==> src/rtl/intc_prio.sv <==
// Prioritised interrupt controller: latches irq edges, grants the highest eligible channel above the in-service level via registered req/ack.
// Latency: irq edge -> pending 1 cycle, pending -> irq_req 1 cycle; at least one idle cycle between grants. Backpressure: irq_vec holds until int_ack.
// INTC_NEST_EN: defined = nested preemption by priority; undefined = one interrupt in service at a time.
module intc_prio #(
    parameter int NCH = 8,
    parameter int IDW = $clog2(NCH)
) (
    input  logic           clk,
    input  logic           reset,
    input  logic [NCH-1:0] irq,
    input  logic [NCH-1:0] mask,
    input  logic           int_ack,
    input  logic           reti,
    output logic           irq_req,
    output logic [NCH-1:0] irq_vec,
    output logic [IDW-1:0] irq_id,
    output logic [NCH-1:0] isr,
    output logic [NCH-1:0] reti_vec,
    output logic [NCH-1:0] pending
);

    localparam logic [NCH-1:0] ONE = {{(NCH-1){1'b0}}, 1'b1};

    typedef enum logic {
        ST_IDLE = 1'b0,
        ST_REQ  = 1'b1
    } state_t;

    state_t         state_q, state_d;
    logic           req_q, req_d;
    logic [NCH-1:0] vec_q, vec_d;
    logic [IDW-1:0] id_q, id_d;
    logic [NCH-1:0] irq_d_q;
    logic [NCH-1:0] pending_q, pending_d;
    logic [NCH-1:0] isr_q, isr_d;
    logic [NCH-1:0] reti_vec_q, reti_vec_d;

    logic [NCH-1:0] rise;
    logic [NCH-1:0] eligible;
    logic [NCH-1:0] cand_oh;
    logic [IDW-1:0] cand_idx;
    logic [NCH-1:0] isr_top;
    logic           cand_hit;
    logic           cand_ok;
    logic           reti_fire;
    logic [NCH-1:0] retire;
    logic [NCH-1:0] grant_oh;

    assign rise      = irq & ~irq_d_q;
    assign eligible  = pending_q & mask;
    assign cand_hit  = |eligible;
    assign reti_fire = reti && (|isr_q);

    // Highest set bit wins, both for the candidate and the in-service level.
    always_comb begin
        cand_oh  = '0;
        cand_idx = '0;
        isr_top  = '0;
        for (int i = 0; i < NCH; i++) begin
            if (eligible[i]) begin
                cand_oh  = ONE << i;
                cand_idx = IDW'(i);
            end
            if (isr_q[i]) begin
                isr_top = ONE << i;
            end
        end
    end

`ifdef INTC_NEST_EN
    assign cand_ok = cand_hit && (cand_oh > isr_top);
    assign retire  = reti_fire ? isr_top : '0;
`else
    assign cand_ok = cand_hit && (isr_top == '0);
    assign retire  = reti_fire ? isr_q : '0;
`endif

    always_comb begin
        state_d  = state_q;
        req_d    = req_q;
        vec_d    = vec_q;
        id_d     = id_q;
        grant_oh = '0;
        case (state_q)
            ST_IDLE: begin
                if (cand_ok) begin
                    state_d = ST_REQ;
                    req_d   = 1'b1;
                    vec_d   = cand_oh;
                    id_d    = cand_idx;
                end
            end
            ST_REQ: begin
                if (int_ack) begin
                    state_d  = ST_IDLE;
                    req_d    = 1'b0;
                    vec_d    = '0;
                    id_d     = '0;
                    grant_oh = vec_q;
                end
            end
            default: state_d = ST_IDLE;
        endcase
        // A fresh edge on the granted channel survives the acknowledge.
        pending_d  = (pending_q & ~grant_oh) | rise;
        isr_d      = (isr_q & ~retire) | grant_oh;
        reti_vec_d = retire;
    end

    always_ff @(posedge clk or negedge reset) begin
        if (!reset) begin
            state_q    <= ST_IDLE;
            req_q      <= 1'b0;
            vec_q      <= '0;
            id_q       <= '0;
            irq_d_q    <= '0;
            pending_q  <= '0;
            isr_q      <= '0;
            reti_vec_q <= '0;
        end else begin
            state_q    <= state_d;
            req_q      <= req_d;
            vec_q      <= vec_d;
            id_q       <= id_d;
            irq_d_q    <= irq;
            pending_q  <= pending_d;
            isr_q      <= isr_d;
            reti_vec_q <= reti_vec_d;
        end
    end

    assign irq_req  = req_q;
    assign irq_vec  = vec_q;
    assign irq_id   = id_q;
    assign isr      = isr_q;
    assign reti_vec = reti_vec_q;
    assign pending  = pending_q;

endmodule

==> config.mk <==
export PLATFORM = asap7
export DESIGN_NAME = intc_prio
export DESIGN_NICKNAME = d
export VERILOG_FILES = /design/src/rtl/intc_prio.sv
export SDC_FILE = /design/constraint.sdc
export NUM_CORES = 1
export LEC_CHECK = 0
export BUFFER_PORTS_ARGS = -buffer_cell BUFx4_ASAP7_75t_R
export CAP_MARGIN = 10
export CORE_MARGIN = 1
export CORE_UTILIZATION = 25
export CORNER = BC
export CTS_CLUSTER_DIAMETER = 20
export DETAILED_ROUTE_END_ITERATION = 10
export SYNTH_ARGS = -nofsm -noshare
export SYNTH_HDL_FRONTEND = slang
export SYNTH_SLANG_ARGS = --single-unit
==> constraint.sdc <==
# times in ps, capacitances in fF
create_clock -name clk -period 480 [get_ports clk]
set_input_delay 144 -clock clk [delete_from_list [all_inputs] [get_ports clk]]
set_output_delay 144 -clock clk [all_outputs]
set_load 5 [all_outputs]
==> results.yml, run 1 <==
status:
  outcome: "finished clean"
drt:
  vias: 1986
  ant_nets: 0
  via_per_inst: 5.43
  drt_pass1_iterations: 3
  routedWlPerCell_um: 1.58
  routed_wl_um: 580
  detail_route.iter0.violations: 40
  drc: 0
pwr:
  leakage_nw: 19.8
  p_seq_share_pct: 36.0
  p_sw_mw: 0.177
  vdd_ir_drop_max_mv: 3.12
  power_density_nw_per_um2: 11000
  switching_share_pct: 40.8
  p_int_mw: 0.257
  combPwrFrac_pct: 46.1
  clockPowerShare_pct: 17.9
worst_setup_path:
  reg2regPathDepth: 4
  r2r_end: "irq_vec[0]"
  worst-path-max-fanout: 5
  critPathLaunchType: "flip-flop"
  rrSetupSlack_ps: 263
  cp-end-kind: "output pin"
  path_class: "flip-flop to output pin"
  r2r_start: "state_q"
  critPathRequiredTime_ps: 336
  cp.arrival_ps: 139
floorplan:
  die_x_um: 12.8
  start_util_pct: 25.8
  ioPinCount: 56
  placement_rows: 39
  die_y_um: 12.8
  dieArea_um2: 164
  coreArea_um2: 113
placement:
  post_dp_cell_area_um2: 38.7
  place_ws_ps: 183
  hpwl_um: 467
  port_buffers: 55
  gp_congestion: 0.507
  placed_cells: 358
clock_tree:
  clk_pin_slew_ps: 20
  cts_buffers: 5
  cts_tree: "done"
  clock_latency_ps: 43
  htreeDepth: 2
  cts_resized: 0
  cts_buffer_depth: 2
  hold_buffers: 0
  cts_root_buffer: "BUFx4"
  cts.repair_timing.setup_buffer_count: 0
  clock-sinks: 45
cells_and_area:
  area_delta_synth_final_pct: 35.2
  design_area_um2: 39.5
  fillers: 559
  num-nets-final: 307
  final_util_pct: 34.9
  antenna_cells: 0
  finalNonFillerCells: 366
  ff_latch_area_um2: 17.1
  multi_input_area_um2: 9.87
  layout-drive-gt1-share_pct: 38.2
sta:
  final-hold-violation-count: 0
  rsz0062_at_grt: "no"
  fin_crit_ps: 283
  fin_skew_ps: 2.70
  fin_ws_ps: 197
  max_clock_freq_ghz: 3.53
  finalSetupViolations: 0
  tightest_slew_ps: 155
  fin_tns_setup_ps: 0
  slew_viol_final: 0
  finalCritPeriodShare_pct: 58.9
  relSlewSlack_pct: 51.5
logic_synthesis:
  synthCells: 185
  seq_area_frac_synth_pct: 58.4
  yosysUniqueCellTypes: 27
  synth_area_leaders: "DFFASRHQNx1, INVx1, AND2x2"
  ys_ff_latch: 45
  netlist_area_um2: 29.2
  synth_top_cell_area_share_pct: 58.4
  yosys_warnings: 1
  synth_largest_area_cell: "DFFASRHQNx1"
  syn-mean-instance-area_um2: 0.158
global_route:
  overflow: 0
  grt_max_degree: 46
  grt_usage_pct: 4.44
  grt_first_pass_wirelength_um: 912
  grt_pass1_vias: 1846
min_path:
  holdPathEnd: "pending[2]"
  hold_path.class: "flip-flop to flip-flop"
  min_path_cells: 1
  holdCritStartpoint: "irq_d_q[2]"
flow_run:
  cap_violations: 0
[power groups by stage]
stage | registers (mW) | clock network (mW) | logic, mW
3_3_place_gp | 0.160 | 0 | 0.200
3_5_place_dp | 0.160 | 0 | 0.201
6_report | 0.156 | 0.0776 | 0.200
5_1_grt | 0.158 | 0.0837 | 0.210
4_1_cts | 0.157 | 0.0796 | 0.202
2_1_floorplan | 0.154 | 0 | 0.150
[worst max-delay path, cell delays in order (launching register included)]
cell         delay, ps
DFFASRHQNx1         57
INVx1               15
BUFx4               24
[synth_stat cells, drive strengths merged]
| library cell | number |
|---|---|
| AOI22 | 3 |
| INV | 42 |
| OA211 | 6 |
| AND3 | 6 |
| OA222 | 1 |
| AO32 | 3 |
| AO221 | 1 |
| NAND2 | 7 |
| AO21 | 18 |
| AO22 | 1 |
| BUF | 4 |
| OAI22 | 8 |
| OR3 | 1 |
| OR5 | 1 |
| TIEHI | 1 |
| AND2 | 17 |
| AO222 | 1 |
| OA21 | 9 |
| AND4 | 3 |
| DFFASRHQN | 45 |
| OAI21 | 3 |
| AND5 | 4 |
[cells by family after synthesis]
| group | after synthesis | synth area share (%) |
|---|---|---|
| buffers and inverters | 46 | 7.68 |
| AND/OR/NAND/NOR | 39 | 12.6 |
| flip-flops | 45 | 58.4 |
| AO/OA/AOI/OAI | 54 | 21.2 |
| other | 1 | 0.150 |
[worst max-delay path by stage]
stage | start | endpoint
global route | isr[0] | isr[0]
detailed placement | int_ack | irq_vec[0]
finish | isr[0] | isr[0]
global placement | mask[3] | irq_id[2]
floorplan | mask[3] | irq_id[2]
CTS | isr[0] | isr[0]
[per-layer routing]
metal | share of wire [%] | wire length (um) | up-vias | global-route usage, %
M6 | 0 | 0 | 0 | 0
M1 | - | - | 780 | -
M4 | 11 | 62 | 27 | 2.79
M7 | 0 | 0 | - | 0
M3 | 50 | 290 | 93 | 8.81
M5 | 2.9 | 17 | 0 | 1.25
M2 | 36 | 210 | 1086 | 8.93
[layout by cell type (no fill, tap or decap), types with 2 or more instances in the layout]
master,n
NAND2x1,6
BUFx4,60
AND3x1,6
AO21x2,3
TIEHIx1,45
AO32x1,2
OA211x2,6
OA21x2,9
DFFASRHQNx1,45
OAI21x1,3
INVx1,36
AND4x1,3
AO21x1,15
INVx2,5
OAI22x1,8
AND2x2,17
AND5x1,4
AOI22x1,3
[sequential cells by signal (all words and copies together) (netlist names)]
name	cells
irq_req	1
irq_vec	8
reti_vec	8
pending	8
irq_d_q	8
isr	8
state_q	1
irq_id	3
[area by class of cell]
class	count	area share, %
inverters	42	4.95
multi-input cells	93	25.0
repair buffers	55	14.2
tie cells	45	4.98
clock inverters	2	0.443
flip-flops and latches	45	43.2
clock buffers	6	1.48
well taps	78	5.76
[metrics by stage]
stage	hold WS, ps	total power [mW]
after detailed placement	39.3	0.362
after global placement	38.9	0.360
after floorplan	38.4	0.304
after CTS	39.5	0.438
final	38.9	0.434
after global routing	39.6	0.451
Note: power is estimated with default switching activity, not from simulation.
==> inputs of run 2 (changes only) <==
==> constraint.sdc (replaced) <==
# times in ps, capacitances in fF
create_clock -name clk -period 280 [get_ports clk]
set_input_delay 84 -clock clk [delete_from_list [all_inputs] [get_ports clk]]
set_output_delay 84 -clock clk [all_outputs]
set_load 5 [all_outputs]
==> run 2 against run 1 <==
Net effect: power increased by 73%; via count is 0.35% higher; flip-flop and latch count unchanged; count of clock-buffer cells in the layout unchanged; worst hold slack worse by 0.068 ps; clock skew grew 0.52 ps; design area rose by 0.22%; worst setup slack worse by 140 ps; global-route usage grew 0.14 points; cell count is 0.27% higher; critical endpoint unchanged; highest routed layer unchanged.
==> results.yml, run 2 (synthesis gave the netlist of run 1 again) <==
global_route:
  grt_usage_pct: 4.58
  m3_usage_pct: 9.34
  grt_first_pass_wirelength_um: 951
  grt_max_degree: 46
  overflow: 0
  grtUsagem2_pct: 9.40
  m4_usage_pct: 2.28
  busiest_layer: "M2"
  grt_pass1_vias: 1961
clock_tree:
  cts.repair_timing.setup_buffer_count: 0
  clock_latency_ps: 44
  clk_pin_slew_ps: 20
  cts_buffer_depth: 2
  cts_tree: "done"
  cts_resized: 0
  cts_buffers: 5
  clock-sinks: 45
  cts_root_buffer: "BUFx4"
  hold_buffers: 0
  htreeDepth: 2
floorplan:
  die_y_um: 12.8
  start_util_pct: 25.8
  coreArea_um2: 113
  dieArea_um2: 164
  die_x_um: 12.8
  ioPinCount: 56
  placement_rows: 39
pwr:
  power_density_nw_per_um2: 18900
  leakage_nw: 19.9
  vdd_ir_drop_max_mv: 5.08
drt:
  drt_pass1_iterations: 2
  detail_route.iter0.violations: 21
  drc: 0
  ant_nets: 0
  vias: 1993
  routedWlPerCell_um: 1.60
  routed_wl_um: 589
  via_per_inst: 5.43
worst_setup_path:
  worst-path-buf-inv: 2
  cp.arrival_ps: 138
  cp-end-kind: "output pin"
  r2r_end: "irq_vec[3]"
  cp-endpoint: "isr[0]"
  cp_top_family: "flip-flops"
  r2r_start: "state_q"
  crit_slowest_cell: "DFFASRHQNx1"
  worst-path-max-fanout: 5
  path_class: "flip-flop to output pin"
  crit_cells: 2
  rrSetupSlack_ps: 72
  critPathRequiredTime_ps: 196
  startpoint: "isr[0]"
  reg2regPathDepth: 4
  cp_cell_sequence: "INVx1, BUFx4"
  critPathMaxStageDelay_ps: 57
  critPathLaunchType: "flip-flop"
placement:
  hpwl_um: 479
  gp_congestion: 0.510
  port_buffers: 55
sta:
  final-hold-violation-count: 0
  slew_viol_final: 0
  finalCritPeriodShare_pct: 79.3
  max_clock_freq_ghz: 4.50
  finalSetupViolations: 0
  fin_tns_setup_ps: 0
  fin_skew_ps: 3.22
  relSlewSlack_pct: 58.1
  fin_crit_ps: 222
  tightest_slew_ps: 134
  rsz0062_at_grt: "no"
cells_and_area:
  layout_common_cells: "BUFx4, DFFASRHQNx1, TIEHIx1, INVx1, AND2x2"
  final_util_pct: 35.0
  area_delta_synth_final_pct: 35.5
  antenna_cells: 0
  num-nets-final: 308
  layout-drive-gt1-share_pct: 38.4
  mostFrequentLayoutCell: "BUFx4"
status:
  outcome: "finished clean"
min_path:
  hold_path.class: "flip-flop to flip-flop"
flow_run:
  cap_violations: 0
## run 2: cell types whose count changed in the layout (fill, tap and decap cells not counted), sizes merged
| cell | change |
|---|---|
| BUF | +1 |
## run 2: stage by stage
step                      std cells  instance area, um2  hold WS, ps  total power [mW]  worst slack [ps]
after floorplan                 229                31.1         38.4             0.522              72.5
after global placement          359                38.8         38.9             0.621              46.6
after detailed placement        359                38.8         39.3             0.623              45.0
after CTS                       367                39.6         38.8             0.755              56.7
after global routing            367                39.6         39.6             0.777              51.2
final                           367                39.6         38.9             0.749              58.0
## run 2: routing by layer
metal	wire [um]	part of all wire, %
M5	21	3.6
M7	0	0
M4	53	9.0
M3	289	49
M6	0	0
M2	225	38
## run 2: cell type report
cell class,count,area [um2]
fill,554,73.6
tie,45,1.97
clock buffer,6,0.583
multi-input combinational,93,9.87
timing repair buffer,56,5.70
sequential,45,17.1
clock inverter,2,0.175
tap,78,2.27
inverter,42,1.95
## run 2: how the worst min path moves through the flow
stage	cells past startpoint	to	from	slack (ps)
floorplan	1	isr[7]	isr[7]	38
detailed placement	1	pending[6]	irq_d_q[6]	39
global route	1	pending[4]	irq_d_q[4]	40
finish	1	pending[4]	irq_d_q[4]	39
global placement	1	pending[2]	irq_d_q[2]	39
CTS	1	pending[4]	irq_d_q[4]	39
## run 2: power by group
group | internal, mW | switching [mW] | leakage (nW)
Clock | 0.0525 | 0.0821 | 0.554
Combinational | 0.153 | 0.193 | 14.3
Sequential | 0.237 | 0.0318 | 5.00
==> inputs of run 3 (changes only) <==
==> constraint.sdc (replaced) <==
# times in ps, capacitances in fF
create_clock -name clk -period 230 [get_ports clk]
set_input_delay 69 -clock clk [delete_from_list [all_inputs] [get_ports clk]]
set_output_delay 69 -clock clk [all_outputs]
set_load 5 [all_outputs]
==> run 3 against run 2 <==
Net effect: combinational power rose by 24%; routed wire length rose by 3.4%; critical path type unchanged; flip-flop and latch count did not move; global-route usage barely moved; die area did not move; critical path depth did not move; non-clock buffer count rose by 3; via count rose by 1.1%; power rose by 23%.
==> results.yml, run 3 (synthesis gave the netlist of run 1 again) <==
floorplan:
  die_y_um: 12.8
  ioPinCount: 56
  placement_rows: 39
  start_util_pct: 25.8
  die_x_um: 12.8
  coreArea_um2: 113
  dieArea_um2: 164
worst_setup_path:
  r2r_end: "irq_vec[4]"
  critPathMaxStageDelay_ps: 58
  cp.arrival_ps: 140
  critPathRequiredTime_ps: 161
  cp_cell_sequence: "INVx1, BUFx4"
  rrSetupSlack_ps: 33
  path_class: "flip-flop to output pin"
  worst-path-max-fanout: 5
  critPathLaunchType: "flip-flop"
  cp_top_family: "flip-flops"
  cp-end-kind: "output pin"
  r2r_start: "isr[7]"
  reg2regPathDepth: 5
  worst-path-buf-inv: 2
  crit_slowest_cell: "DFFASRHQNx1"
cells_and_area:
  design_area_um2: 39.8
  mostFrequentLayoutCell: "BUFx4"
  layout-drive-gt1-share_pct: 39.0
  fillers: 565
  layout_common_cells: "BUFx4, DFFASRHQNx1, TIEHIx1, INVx1, AND2x2"
  num-nets-final: 311
  area_delta_synth_final_pct: 36.4
  antenna_cells: 0
sta:
  finalSetupViolations: 0
  fin_skew_ps: 3.13
  final-hold-violation-count: 0
  tightest_slew_ps: 86.3
  fin_crit_ps: 209
  slew_viol_final: 0
  finalCritPeriodShare_pct: 90.7
  fin_tns_setup_ps: 0
  rsz0062_at_grt: "no"
  max_clock_freq_ghz: 4.79
  relSlewSlack_pct: 73.0
placement:
  port_buffers: 55
  gp_congestion: 0.513
  post_dp_cell_area_um2: 39.1
  hpwl_um: 486
clock_tree:
  clock-sinks: 45
  cts_resized: 0
  hold_buffers: 0
  clock_latency_ps: 43
  clk_pin_slew_ps: 20
  cts_buffers: 5
  cts.repair_timing.setup_buffer_count: 0
  cts_buffer_depth: 2
  cts_tree: "done"
  htreeDepth: 2
  cts_root_buffer: "BUFx4"
drt:
  ant_nets: 0
  via_per_inst: 5.44
  vias: 2014
  routed_wl_um: 609
  drt_pass1_iterations: 2
  detail_route.iter0.violations: 17
  drc: 0
  routedWlPerCell_um: 1.65
pwr:
  power_density_nw_per_um2: 23100
  vdd_ir_drop_max_mv: 6.27
  leakage_nw: 20.1
global_route:
  grt_first_pass_wirelength_um: 961
  grt_usage_pct: 4.62
  grt_pass1_vias: 1983
  grt_max_degree: 46
  overflow: 0
status:
  outcome: "finished clean"
min_path:
  hold_path.class: "primary input to flip-flop"
  holdCritStartpoint: "irq[6]"
  holdPathEnd: "irq_d_q[6]"
  min_path_cells: 1
flow_run:
  cap_violations: 0
[run 3: layout make-up]
cell class / instances / area (um2) / share of cell area [%]
Inverter: 42 / 1.95 / 4.90
Clock inverter: 2 / 0.175 / 0.439
Tap cell: 78 / 2.27 / 5.71
Clock buffer: 6 / 0.583 / 1.46
Sequential cell: 45 / 17.1 / 42.8
Tie cell: 45 / 1.97 / 4.94
Timing Repair Buffer: 59 / 5.96 / 15.0
Multi-Input combinational cell: 93 / 9.87 / 24.8
[run 3: power breakdown]
part	internal, mW	leakage (nW)	switching, mW
Clock	0.0635	0.554	0.101
Combinational	0.192	14.6	0.237
Sequential	0.288	5.00	0.0394
Total	0.544	20.1	0.377
[run 3: worst max path at each step]
stage / endpoint / slack, ps / depth (start not counted) / startpoint
floorplan: irq_id[2] / 38 / 4 / mask[3]
global placement: irq_id[2] / 12 / 5 / mask[3]
detailed placement: irq_id[2] / 10 / 5 / mask[3]
CTS: isr[0] / 21 / 2 / isr[0]
global route: isr[0] / 15 / 2 / isr[0]
finish: isr[0] / 21 / 2 / isr[0]
[run 3: metrics by stage]
step                hold slack (ps)  utilization (%)  cells  total power [mW]  worst slack [ps]
detailed placement             39.1             34.5    362             0.766              9.90
global route                   26.0             35.2    370             0.955              15.2
floorplan                      38.4                -    229             0.635              37.5
global placement               38.9             34.5    362             0.764              11.5
finish                         27.7             35.2    370             0.921              21.4
CTS                            28.0             35.2    370             0.926              21.4
[run 3: per-layer routing]
metal	routed length [um]	up-vias	global-route usage (%)
M7	0	-	0
M6	0	0	0
M5	17	0	1.05
M4	59	26	2.26
M3	299	114	9.53
M2	232	1086	9.67
M1	-	788	-
